===== src/rtl/jtframe_sh.sv =====
`default_nettype none
// ============================================================================
// Module  : jtframe_sh
// Brief   : clk_en-gated shift-register delay line with full tap view and a
//           fill tracker that flags when every stage holds fresh data.
// Revision: 1.0
// ============================================================================
module jtframe_sh #(
    parameter int width  = 5,
    parameter int stages = 24
) (
    input  logic                      clk,
    input  logic                      rst_n,
    input  logic                      clk_en,
    input  logic                      clr,
    input  logic [width-1:0]          din,
    output logic [width-1:0]          drop,
    output logic [width*stages-1:0]   taps,
    output logic                      primed
);

    localparam int              c_TW   = width * stages;
    localparam int              c_CW   = $clog2(stages + 1);
    localparam logic [c_CW-1:0] c_FULL = c_CW'(stages);
    localparam logic [c_CW-1:0] c_ONE  = c_CW'(1);

    generate
        if (width < 1 || stages < 1) begin : g_bad_param
            $error("jtframe_sh: width and stages must both be at least 1");
        end
    endgenerate

    logic [c_TW-1:0] sr_q, sr_d;
    logic [c_CW-1:0] cnt_q, cnt_d;

    // clr has priority over clk_en so a flush never lets the new word in
    always_comb begin
        sr_d  = sr_q;
        cnt_d = cnt_q;
        if (clr) begin
            sr_d  = '0;
            cnt_d = '0;
        end else if (clk_en) begin
            sr_d = (sr_q << width) | c_TW'(din);
            if (cnt_q != c_FULL) begin
                cnt_d = cnt_q + c_ONE;
            end
        end
    end

    always_ff @(posedge clk or negedge rst_n) begin
        if (!rst_n) begin
            sr_q  <= '0;
            cnt_q <= '0;
        end else begin
            sr_q  <= sr_d;
            cnt_q <= cnt_d;
        end
    end

    assign taps   = sr_q;
    assign drop   = sr_q[c_TW-1 -: width];
    assign primed = (cnt_q == c_FULL);

endmodule
`default_nettype wire


===== config.mk =====
export PLATFORM = asap7
export DESIGN_NAME = jtframe_sh
export DESIGN_NICKNAME = d
export VERILOG_FILES = /design/src/rtl/jtframe_sh.sv
export SDC_FILE = /design/constraint.sdc
export NUM_CORES = 1
export LEC_CHECK = 0
export BUFFER_PORTS_ARGS = -buffer_cell BUFx2_ASAP7_75t_R
export CAP_MARGIN = 30
export CORE_ASPECT_RATIO = 0.8
export CORE_MARGIN = 1
export CORE_UTILIZATION = 55
export CORNER = BC
export DETAILED_ROUTE_END_ITERATION = 8
export GPL_ROUTABILITY_DRIVEN = 1
export PLACE_DENSITY = 0.81
export REMOVE_ABC_BUFFERS = 1
export SYNTH_ARGS = -nofsm -noshare
export SYNTH_HDL_FRONTEND = slang
export SYNTH_SLANG_ARGS = --single-unit
export TNS_END_PERCENT = 5

===== constraint.sdc =====
# times in ps, capacitances in fF
create_clock -name clk -period 137 [get_ports clk]
set_input_delay 6.85 -clock clk [delete_from_list [all_inputs] [get_ports clk]]
set_output_delay 6.85 -clock clk [all_outputs]
set_load 1 [all_outputs]

* Word-level counts from Yosys, hierarchy flattened *
Cells that the tools add are included.

word-level totals
  word-level logic and storage cells = 14
  flip-flop bits (word level) = 125
  latch bits = 0
  output and inout port bits = 126
  memory bits (read-only) = 0
  bits of input ports = 9
  RAM bits = 0
  memories kept = 0

operators by class
  bitwise gates (word level) = 1
  mux-type cells = 5
  divide/modulo/power cells = 0
  equal/unequal tests = 2
  multipliers = 0
  shift operators = 0
  order comparisons = 0
  reductions and logical operators = 3
  add/subtract/negate cells = 1

operators by type and width
  kind                                                            count
  120-bit 2-to-1 mux                                              2
  120-bit by 5-bit OR with 120-bit output                         1
  5-bit 2-to-1 mux                                                3
  5-bit by 1-bit adder with 5-bit output (second input constant)  1
  5-bit == test (second input constant)                           1
  5-bit != test (second input constant)                           1
  2-bit nonzero test                                              2
  2-bit AND reduction                                             1

* Depth between registers and ports, before layout *
Gate-level depths: netlist of the first run.

  depth after elaboration = 4
  gate-level depth with buffers = 5
  depth with buffers taken out = 3

* Least setup slack after synthesis of the first run *
No wires, ideal clock.

  path type = flip-flop to flip-flop
  start point = reg cnt_q[0]
  end point = reg cnt_q[4]
  arrival time = 115.2 ps
  buffers on the path = 1
  slack = 7.1 ps
  stages on the path, launching flop included = 5
  data required time = 122.4 ps
  library setup time = 14.6 ps
  cells stage by stage = DFFASRHQNx1 -> BUFx2 -> NOR2x1 -> AND5x1 -> AO21x2

on the way
  longest elaborated chain between the ends = 4

RTL lines
  what                                    RTL line  RTL
  start: declaration                      34        logic [c_CW-1:0] cnt_q, cnt_d;
  start signal: assignment                57        cnt_q <= cnt_d;
  5-bit by 1-bit adder with 5-bit output  46        cnt_d = cnt_q + c_ONE;
  5-bit 2-to-1 mux                        45        if (cnt_q != c_FULL) begin
  5-bit 2-to-1 mux                        43        end else if (clk_en) begin
  5-bit 2-to-1 mux                        40        if (clr) begin

Several ways; a longest one is shown, not always the timed one. The select of a mux whose other input is x is not followed.
A chain may end at the register's enable or synchronous reset.

* Worst setup path in the final report of the first run *
  start point = reg cnt_q[0]
  end point = out primed

on the way
  longest elaborated chain between the ends = 1

RTL lines
  what              RTL line  RTL
  5-bit == test     63        assign primed = (cnt_q == c_FULL);
  end: declaration  19        output logic primed

Every way passes these cells.

==> results of run 1 <==
[cells by family after synthesis]
kind of cell | Yosys count
buffers and inverters | 172
and+or+nand+nor | 131
DFF | 125
other | 1
AOI/OAI and AO/OA | 126
[cells in the final DEF (no fill, tap or decap), types with 2 or more instances in the layout]
cell         count
NOR2x1           2
BUFx3          153
INVx3            6
INVx2            8
BUFx8            4
BUFx12           3
OA211x2        120
NAND2x1        120
INVx1          118
OR3x1            2
BUFx2           39
BUFx6f          12
INVx4            2
TIEHIx1        125
BUFx10          16
AND3x1           2
DFFASRHQNx1    125
[area by class of cell]
type                       count  area, um2  share of cell area, %
multi-input combinational    257       26.6                   23.9
tap                           80       2.33                   2.10
tie                          125       5.47                   4.91
inverter                     126       5.63                   5.05
clock buffer                  24       4.77                   4.28
sequential                   125       47.4                   42.6
clock inverter                 8      0.612                  0.550
timing repair buffer         206       18.5                   16.6
[layer usage]
layer	vias to the layer above	part of all wire (%)
M7	-	0
M6	0	0
M5	0	3.4
M4	66	14
M3	474	48
M2	3408	34
M1	2247	-
[per-stage QoR]
step	total power [mW]	hold WS, ps	cells
after floorplan	1.36	-10.1	633
final	3.23	2.13	951
after global placement	1.59	16.2	868
after detailed placement	1.59	16.1	868
after CTS	3.23	0.255	944
after global routing	3.33	1.79	951
[sequential cells by signal (all words and copies together), names as in the netlist]
signal	cells
taps	120
cnt_q	5
[power by group through the flow]
| stage | Clock (mW) | Sequential, mW | Combinational, mW |
|---|---|---|---|
| floorplan | 0 | 1.09 | 0.265 |
| global placement | 0 | 1.10 | 0.490 |
| detailed placement | 0 | 1.10 | 0.496 |
| CTS | 1.58 | 1.08 | 0.565 |
| global route | 1.63 | 1.08 | 0.609 |
| finish | 1.57 | 1.08 | 0.579 |
[worst max-delay path by stage]
stage	cells past startpoint	startpoint	slack [ps]	to
2_1_floorplan	3	clr	-17	cnt_q[4]
3_3_place_gp	3	cnt_q[1]	10	cnt_q[4]
3_5_place_dp	3	cnt_q[1]	6	cnt_q[4]
4_1_cts	3	cnt_q[4]	-32	primed
5_1_grt	3	cnt_q[4]	-37	primed
6_report	3	cnt_q[0]	-32	primed
[worst max-delay path: cells and delay by family, from the launching register on]
family	cells	cell delay (ps)
flip-flops	1	43
AND/OR/NAND/NOR	1	26
buffers and inverters	2	30
[what timing repair did]
action | in CTS | in global routing
endpoints found under the setup margin | 116 | 127
pin swaps | 1 | 2
hold buffers | 31 | 2
gates resized for setup | 115 | 19
endpoints found under the hold margin | 146 | 2
setup buffers | 13 | 5
==> summary.md, run 1 <==
| Metric | Value |
|---|---|
| Die area | `just over 200 um2` |
| Fill cells | `approximately 690` |
| Seq pwr share | `33.4%` |
| Synthesized area | `83.4 um2` |
| Final setup viols | `113` |
| Status | `finished, violations left` |
| CTS tree | `done` |
| FF+latch count, synth | `around 130` |
| Switching fraction of total power | `between 20% and 30%` |
| Net count, final | `a little under 900` |
| Area grow syn2layout | `33.5%` |
| Synth Area per Inst | `0.150 um2` |
| Commonest register cell after synthesis | `DFFASRHQNx1` |
| GRT Residual Overflow | `0` |
| Worst setup EP type | `output port` |
| H-tree levels | `4` |
| CP peak stage delay | `~43 ps` |
| 1st-iter DRT viols | `between 100 and 150` |
| Kind of critical path | `flip-flop to output port` |
| Routability Congestion | `~0.56` |
| Wire length of the first global-routing pass | `between 2000 and 3000 um` |
| HPWL Detailed | `around 1200 um` |
| Crit Path Max Fanout | `2` |
| Xor/xnor share of the synthesized area | `0%` |
| CTS buffer count | `17` |
| Max Slew Vio Count | `0` |
| Area of placed instances | `between 90 and 100 um2` |
| TNS Setup | `-347 ps` |
| Slowest CP cell | `DFFASRHQNx1` |
| Vias in the first global route | `between 5000 and 6000` |
| Via count | `between 6000 and 7000` |
| Largest cells by area after synthesis | `DFFASRHQNx1 (57%), OA211x2 (17%), NAND2x1 (13%), INVx1 (6.5%), BUFx3 (1.9%)` |
| Routed M3 length | `just over 800 um` |
| Setup slack after layout | `-31.9 ps` |
| Post-Syn Instances | `around 560` |
| Main combinational cell family by area after synthesis | `compound AO/OA/AOI/OAI gates` |
| Number of max-cap violations | `0` |
| Routing usage on M3 | `around a fifth` |
| Setup repair after global routing missed its margin | `yes` |
| CP Launch Type | `flip-flop` |
| GR peak layer | `M2` |
| CTS sink cnt | `about 130` |
| TritonRoute pass-1 iters | `3` |
| Asr flop ratio synth | `between 90% and 100%` |
| Core Area | `between 100 and 150 um2` |
| Share of cells above drive strength 1 | `between 40% and 50%` |
| Worst r2r dst | `cnt_q[1]` |
| Wl on M2 | `roughly 590 um` |
| Yosys warning total | `1` |
| Fin area | `roughly 110 um2` |
| Yosys top cell area share | `around 57%` |
| Largest net degree at the start of global routing | `45` |
| CP Cell Sequence | `BUFx3 -> AND5x2 -> BUFx3` |
| M4 WL | `~240 um` |
| Failing checks | `negative setup slack` |
| Clock group share of total power | `around half` |
| Peak supply drop | `about 11 mV` |
| Synth area leader | `DFFASRHQNx1` |
| GRT Util Overall | `between 10% and 20%` |
| M4 Resource Use GR | `5.81%` |
| Most common cell in the netlist | `DFFASRHQNx1` |
| Die Ht | `about 13 um` |
| Worst reg2reg path startpoint | `cnt_q[0]` |
| Slew @ Worst Pin | `~97 ps` |
| Final hold vios | `0` |
| Clock buffer depth | `2` |
| Combinational Power Share | `between 15 and 20%` |
| Sw Pwr | `a little over 900 uW` |
| Wire per inst | `roughly 1.8 um` |
| FP Rows | `40` |
| Critical Path AT | `around 160 ps` |
| Fin crit period | `169 ps` |
| Most used cell, CP | `BUFx3` |
| Root Buffer Master | `BUFx4` |
| Maximum clock rate | `just under 6000 MHz` |
| PwrDens | `29000 mW/mm2` |
| I/O pins | `~140` |
| P_int | `~2.3 mW` |
| DR vias/cell | `between 6 and 7` |
| Clock Latency Late Sink | `62 ps` |
| Diodes inserted | `0` |
| Routed WL | `between 1500 and 2000 um` |
| Unique masters post-synth | `22` |
| Hold Path Class | `primary input to asynchronous set/reset pin` |
| Post-synthesis adder-cell area fraction | `0%` |
| Compound-Gate Fraction of Synth Area | `between 15 and 20%` |
| Leakage | `about 56 nW` |
| Final Cycle Share | `123%` |
| Simple-Gate Fraction of Synth Area | `between 10% and 20%` |
| Reg clk slew, reported paths | `around 11 ps` |
| Slew HR | `69.8%` |
| Dpl ws | `between 6 and 7 ps` |
| Global Route M2 Usage | `23.6%` |
| Port bufs | `about 130` |
| Sequential share of the synthesized area | `56.8%` |
| Initial Utilization | `around 56%` |
| Top cells by instance count after synthesis | `DFFASRHQNx1 (125), INVx1 (124), NAND2x1 (120), OA211x2 (120), BUFx2 (20)` |
| Finished Core Util | `~75%` |
| R2R cell count | `5` |
| CP Data Required Time | `130 ps` |
| Clk_skew | `~3.6 ps` |
| Final ANT Viol Nets | `0` |
| DRC | `0` |
| Worst reg-to-reg setup slack | `2 ps` |
| Die width | `roughly 16 um` |
Note: power is estimated with default switching activity, not from simulation.
==> run 2, diff against run 1 <==
- BUFFER_PORTS_ARGS: -buffer_cell BUFx2_ASAP7_75t_R -> default
- DONT_BUFFER_PORTS: default -> 1
- PLACE_DENSITY: 0.81 -> 0.73
==> summary.md, run 2 (synthesized netlist as in run 1, its figures left out) <==
| Metric | Value |
|---|---|
| FP Rows | `40 (unchanged)` |
| TritonRoute pass-1 iters | `4 (+1)` |
| CTS sink cnt | `125 (unchanged)` |
| Max Slew Vio Count | `0 (unchanged)` |
| Number of max-cap violations | `0 (unchanged)` |
| Overall power | `3.30 mW (+2.0%)` |
| Wl on M2 | `594 um (+1.5%)` |
| Wire length of the first global-routing pass | `2690 um (-4.0%)` |
| Die area | `205 um2 (unchanged)` |
| Routed WL | `1920 um (+12%)` |
| Routed M3 length | `964 um (+16%)` |
| Final ANT Viol Nets | `0 (unchanged)` |
| Slew @ Worst Pin | `296 ps (+200 ps)` |
| Commonest non-fill, non-tap cell in the layout | `BUFx2` |
| Worst Path Buf+Inv | `1 (-1)` |
| Peak supply drop | `12.1 mV (+7.3%)` |
| Core Area | `148 um2 (unchanged)` |
| Die Ht | `13.0 um (unchanged)` |
| Root Buffer Master | `BUFx4` |
| WHS Path Cells | `5` |
| Slew HR | `7.43% (-62 points)` |
| HPWL Detailed | `960 um (-17%)` |
| R2R cell count | `4 (-1)` |
| Via count | `6367 (+2.8%)` |
| M4 WL | `292 um (+20%)` |
| Diodes inserted | `0 (unchanged)` |
| Clk_skew | `3.98 ps (+0.431 ps)` |
| CTS tree | `done` |
| Final Cycle Share | `117% (-6.5 points)` |
| CTS buffer count | `17 (unchanged)` |
| DR vias/cell | `6.63 (+1.7%)` |
| Routability Congestion | `0.555 (-1.7%)` |
| Vias in the first global route | `5504 (-2.9%)` |
| GRT Util Overall | `10.2% (-0.41 points)` |
| GRT Residual Overflow | `0 (unchanged)` |
| Area grow syn2layout | `31.1%` |
| Wire per inst | `2.00 um (+11%)` |
| CP Data Required Time | `130 ps (about the same)` |
| Slowest CP cell | `DFFASRHQNx1` |
| I/O pins | `135 (unchanged)` |
| Hold_ws | `3.50 ps (+1.37 ps)` |
| Largest net degree at the start of global routing | `237 (+430%)` |
| CP Launch Type | `flip-flop` |
| Port bufs | `0 (-100%)` |
| Clock Latency Late Sink | `62 ps (about the same)` |
| Critical Path AT | `153 ps (-9 ps)` |
| Maximum clock rate | `6250 MHz (+5.6%)` |
| Commonest cells after routing, fill and taps aside | `BUFx2 (206), DFFASRHQNx1 (125), TIEHIx1 (125)` |
| Leakage | `51.7 nW (-7.2%)` |
| CP peak stage delay | `48 ps (+4 ps)` |
| PwrDens | `30200 mW/mm2 (+3.9%)` |
| 1st-iter DRT viols | `169 (+23%)` |
| Clock buffer depth | `2 (unchanged)` |
| Hold Path Class | `primary input to flip-flop` |
| Net count, final | `877 (+1.2%)` |
| Worst path depth | `2 (-1)` |
| Failing checks | `negative setup slack` |
| Setup repair after global routing missed its margin | `yes` |
| Crit-path leading delay family | `flip-flops` |
| CP Cell Sequence | `INVx2 -> AND5x2` |
| Setup slack after layout | `-23.0 ps (+8.89 ps)` |
| Die width | `15.8 um (unchanged)` |
| Initial Utilization | `56.3% (unchanged)` |
| Kind of critical path | `flip-flop to output port` |
| Status | `finished, violations left` |
| Worst setup EP type | `output port` |
| Share of cells above drive strength 1 | `42.7% (+0.084 points)` |
| Max FFs per register | `120 (unchanged)` |
| Final hold vios | `0 (unchanged)` |
| H-tree levels | `4 (unchanged)` |
| DRC | `0 (unchanged)` |
| Final setup viols | `25 (-78%)` |
| Reg clk slew, reported paths | `11 ps (about the same)` |
| Fill cells | `683 (-1.4%)` |
| Fin crit period | `160 ps (-8.89 ps)` |
| Crit Path Max Fanout | `2 (unchanged)` |
==> run 2: layout make-up <==
type | instances | area (um2) | share of cell area (%)
clock buffers | 30 | 5.53 | 5.05
clock inverters | 2 | 0.146 | 0.133
inverters | 126 | 5.55 | 5.08
multi-input cells | 257 | 26.6 | 24.3
flip-flops and latches | 125 | 47.4 | 43.3
well taps | 80 | 2.33 | 2.13
tie cells | 125 | 5.47 | 5.00
repair buffers | 216 | 16.3 | 14.9
==> run 2: power breakdown <==
group          leakage, nW  internal [mW]  switching (mW)
registers             13.4           1.02          0.0659
logic                 33.1          0.272           0.290
clock network         5.23           1.11           0.546
==> run 2: final timing paths <==
kind                                from        end  slack (ps)
worst max register to register  cnt_q[3]   cnt_q[4]        -0.4
worst max-delay path            cnt_q[3]     primed         -23
worst min-delay path              din[3]    taps[3]           4
min in group asynchronous          rst_n  taps[113]           6
max in group asynchronous          rst_n   taps[21]          74
worst min register to register  taps[84]   taps[89]          57
==> run 2: timing repair <==
| item | CTS | global route |
|---|---|---|
| setup buffers | 4 | 3 |
| hold buffers | 152 | 52 |
| endpoints found under the hold margin | 250 | 94 |
| pin swaps | 0 | 2 |
| setup endpoints to repair | 1 | 19 |
==> run 2: routing by layer <==
layer	vias up	global-route usage, %	share of wire, %
M7	-	0	0
M6	0	0	0
M5	0	2.57	3.5
M4	94	6.52	15
M3	530	20.1	50
M2	3476	21.3	31
M1	2267	-	-
==> run 2: worst reg2reg max path, stage delays in order (launching register included) <==
cell	delay, ps
DFFASRHQNx1	48
BUFx3	19
BUFx6f	12
OR5x1	36
AO21x2	20
==> run 2: metrics by stage <==
| step | area (um2) | setup slack, ps | utilization [%] | TNS [ps] | cells |
|---|---|---|---|---|---|
| floorplan | 84.8 | -17.4 | - | -324 | 633 |
| global placement | 87.7 | 10.1 | 59.2 | 0 | 718 |
| detailed placement | 87.7 | 7.21 | 59.2 | 0 | 718 |
| CTS | 105 | -21.5 | 70.9 | -21.5 | 906 |
| global route | 109 | -26.4 | 73.8 | -36.0 | 961 |
| finish | 109 | -23.0 | 73.8 | -210 | 961 |
==> run 3, diff against run 2 <==
- CTS_BUF_LIST: default -> BUFx8_ASAP7_75t_R
- PLACE_DENSITY: 0.73 -> 0.78
==> summary.md, run 3 (synthesized netlist as in run 1, its figures left out) <==
| Metric | Value |
|---|---|
| HPWL Detailed | `930 um (-3.2%)` |
| Fin crit period | `146 ps (-14.5 ps)` |
| Number of max-cap violations | `0 (unchanged)` |
| Wire per inst | `1.94 um (-3.1%)` |
| Max Slew Vio Count | `0 (unchanged)` |
| Core Area | `148 um2 (unchanged)` |
| Hold Path Class | `primary input to flip-flop` |
| Vias in the first global route | `5515 (+0.20%)` |
| Reg clk slew, reported paths | `12 ps (about the same)` |
| Final Cycle Share | `106% (-11 points)` |
| Initial Utilization | `56.3% (unchanged)` |
| Routed M3 length | `844 um (-12%)` |
| I/O pins | `135 (unchanged)` |
| Final setup viols | `28 (+12%)` |
| Slew HR | `11.4% (+4.0 points)` |
| Wire length of the first global-routing pass | `2750 um (+2.1%)` |
| TritonRoute pass-1 iters | `4 (unchanged)` |
| Final hold vios | `0 (unchanged)` |
| Clk_skew | `3.37 ps (-0.614 ps)` |
| GRT Residual Overflow | `0 (unchanged)` |
| Max FFs per register | `120 (unchanged)` |
| Clock buffer depth | `2 (unchanged)` |
| CP Data Required Time | `177 ps (+47 ps)` |
| Wl on M2 | `551 um (-7.2%)` |
| Dpl ws | `7.87 ps (+0.657 ps)` |
| Leakage | `46.6 nW (-9.9%)` |
| M4 WL | `266 um (-8.9%)` |
| Hold_ws | `3.15 ps (-0.350 ps)` |
| Worst setup EP type | `flip-flop` |
| Slew @ Worst Pin | `283 ps (-12.8 ps)` |
| Commonest cells after routing, fill and taps aside | `INVx1 (126), BUFx2 (126), DFFASRHQNx1 (125), TIEHIx1 (125)` |
| CTS tree | `done` |
| PwrDens | `26400 mW/mm2 (-12%)` |
| FP Rows | `40 (unchanged)` |
| Area of placed instances | `87.7 um2 (about the same)` |
| CP Launch Type | `primary input` |
| Die width | `15.8 um (unchanged)` |
| Net count, final | `808 (-7.9%)` |
| Share of cells above drive strength 1 | `37.2% (-5.5 points)` |
| Routability Congestion | `0.542 (-2.4%)` |
| Final ANT Viol Nets | `0 (unchanged)` |
| Area grow syn2layout | `22.9%` |
| Peak supply drop | `9.05 mV (-25%)` |
| Port bufs | `0 (unchanged)` |
| Kind of critical path | `primary input to flip-flop` |
| CTS sink cnt | `125 (unchanged)` |
| Die area | `205 um2 (unchanged)` |
| 1st-iter DRT viols | `293 (+73%)` |
| Maximum clock rate | `6870 MHz (+9.9%)` |
| Via count | `6053 (-4.9%)` |
| GRT Util Overall | `10.4% (+0.22 points)` |
| Setup slack after layout | `-8.59 ps (+14.5 ps)` |
| Crit Path Max Fanout | `61 (+59)` |
| DRC | `0 (unchanged)` |
| Critical Path AT | `186 ps (+33 ps)` |
| Root Buffer Master | `BUFx8` |
| H-tree levels | `4 (unchanged)` |
| Failing checks | `negative setup slack` |
| DR vias/cell | `6.81 (+2.8%)` |
| Setup repair after global routing missed its margin | `yes` |
| Routed WL | `1720 um (-10%)` |
| Clock Latency Late Sink | `48 ps (-14 ps)` |
| CTS buffer count | `17 (unchanged)` |
| Status | `finished, violations left` |
| Fin area | `102 um2 (-6.2%)` |
| Diodes inserted | `0 (unchanged)` |
| Die Ht | `13.0 um (unchanged)` |
| Largest net degree at the start of global routing | `87 (-63%)` |
## run 3: changes by cell type in the layout (fill, tap and decap cells not counted), sizes merged
cell / previous run / this run
BUF: 246 / 165
INV: 128 / 137
## run 3: where the power goes
| group | internal, mW | switching (mW) |
|---|---|---|
| combinational | 0.226 | 0.265 |
| sequential | 1.02 | 0.0635 |
| clock | 0.618 | 0.522 |
| total | 1.86 | 0.850 |
## run 3: metal layers
metal	global-route usage, %	vias up	part of all wire, %
M7	0	-	0
M6	0	0	0
M5	2.48	0	3.4
M4	5.61	82	15
M3	20.9	486	49
M2	22.5	3359	32
M1	-	2126	-
## run 3: per-stage QoR
step | power [mW] | setup TNS [ps] | util, % | cells
finish | 2.71 | -146 | 69.2 | 889
global route | 2.79 | -28.7 | 69.2 | 889
CTS | 2.70 | -7.83 | 68.8 | 884
detailed placement | 1.40 | 0 | 59.2 | 719
global placement | 1.39 | 0 | 59.2 | 719
floorplan | 1.36 | -324 | - | 633
## run 3: final timing paths
kind	startpoint	endpoint	slack, ps	depth (start not counted)
worst max register to register	cnt_q[0]	cnt_q[4]	-5	5
max in group asynchronous	rst_n	taps[71]	50	4
worst min register to register	taps[8]	taps[13]	57	2
min in group asynchronous	rst_n	taps[55]	8	4
worst min-delay path	din[1]	taps[1]	3	4
worst max-delay path	clr	taps[108]	-9	8
## run 3: layout make-up
class	instances	area, um2
Timing Repair Buffer	147	11.3
Inverter	126	5.55
Tie cell	125	5.47
Fill cell	737	45.6
Clock inverter	11	0.685
Clock buffer	18	3.15
Sequential cell	125	47.4
Multi-Input combinational cell	257	26.6
Tap cell	80	2.33
## run 3: critical path, stage by stage
cell and delay [ps]:
BUFx2 10, BUFx2 12, BUFx2 12, BUFx2 18, INVx2 12, BUFx6f 21, OA211x2 51, BUFx2 15
## run 3: repair_timing
| item | 4_1_cts | 5_1_grt |
|---|---|---|
| hold endpoints to repair | 248 | 0 |
| setup endpoints to repair | 1 | 9 |
| setup buffers | 7 | 5 |
| hold buffers | 129 | 0 |
| pin swaps | 1 | 6 |
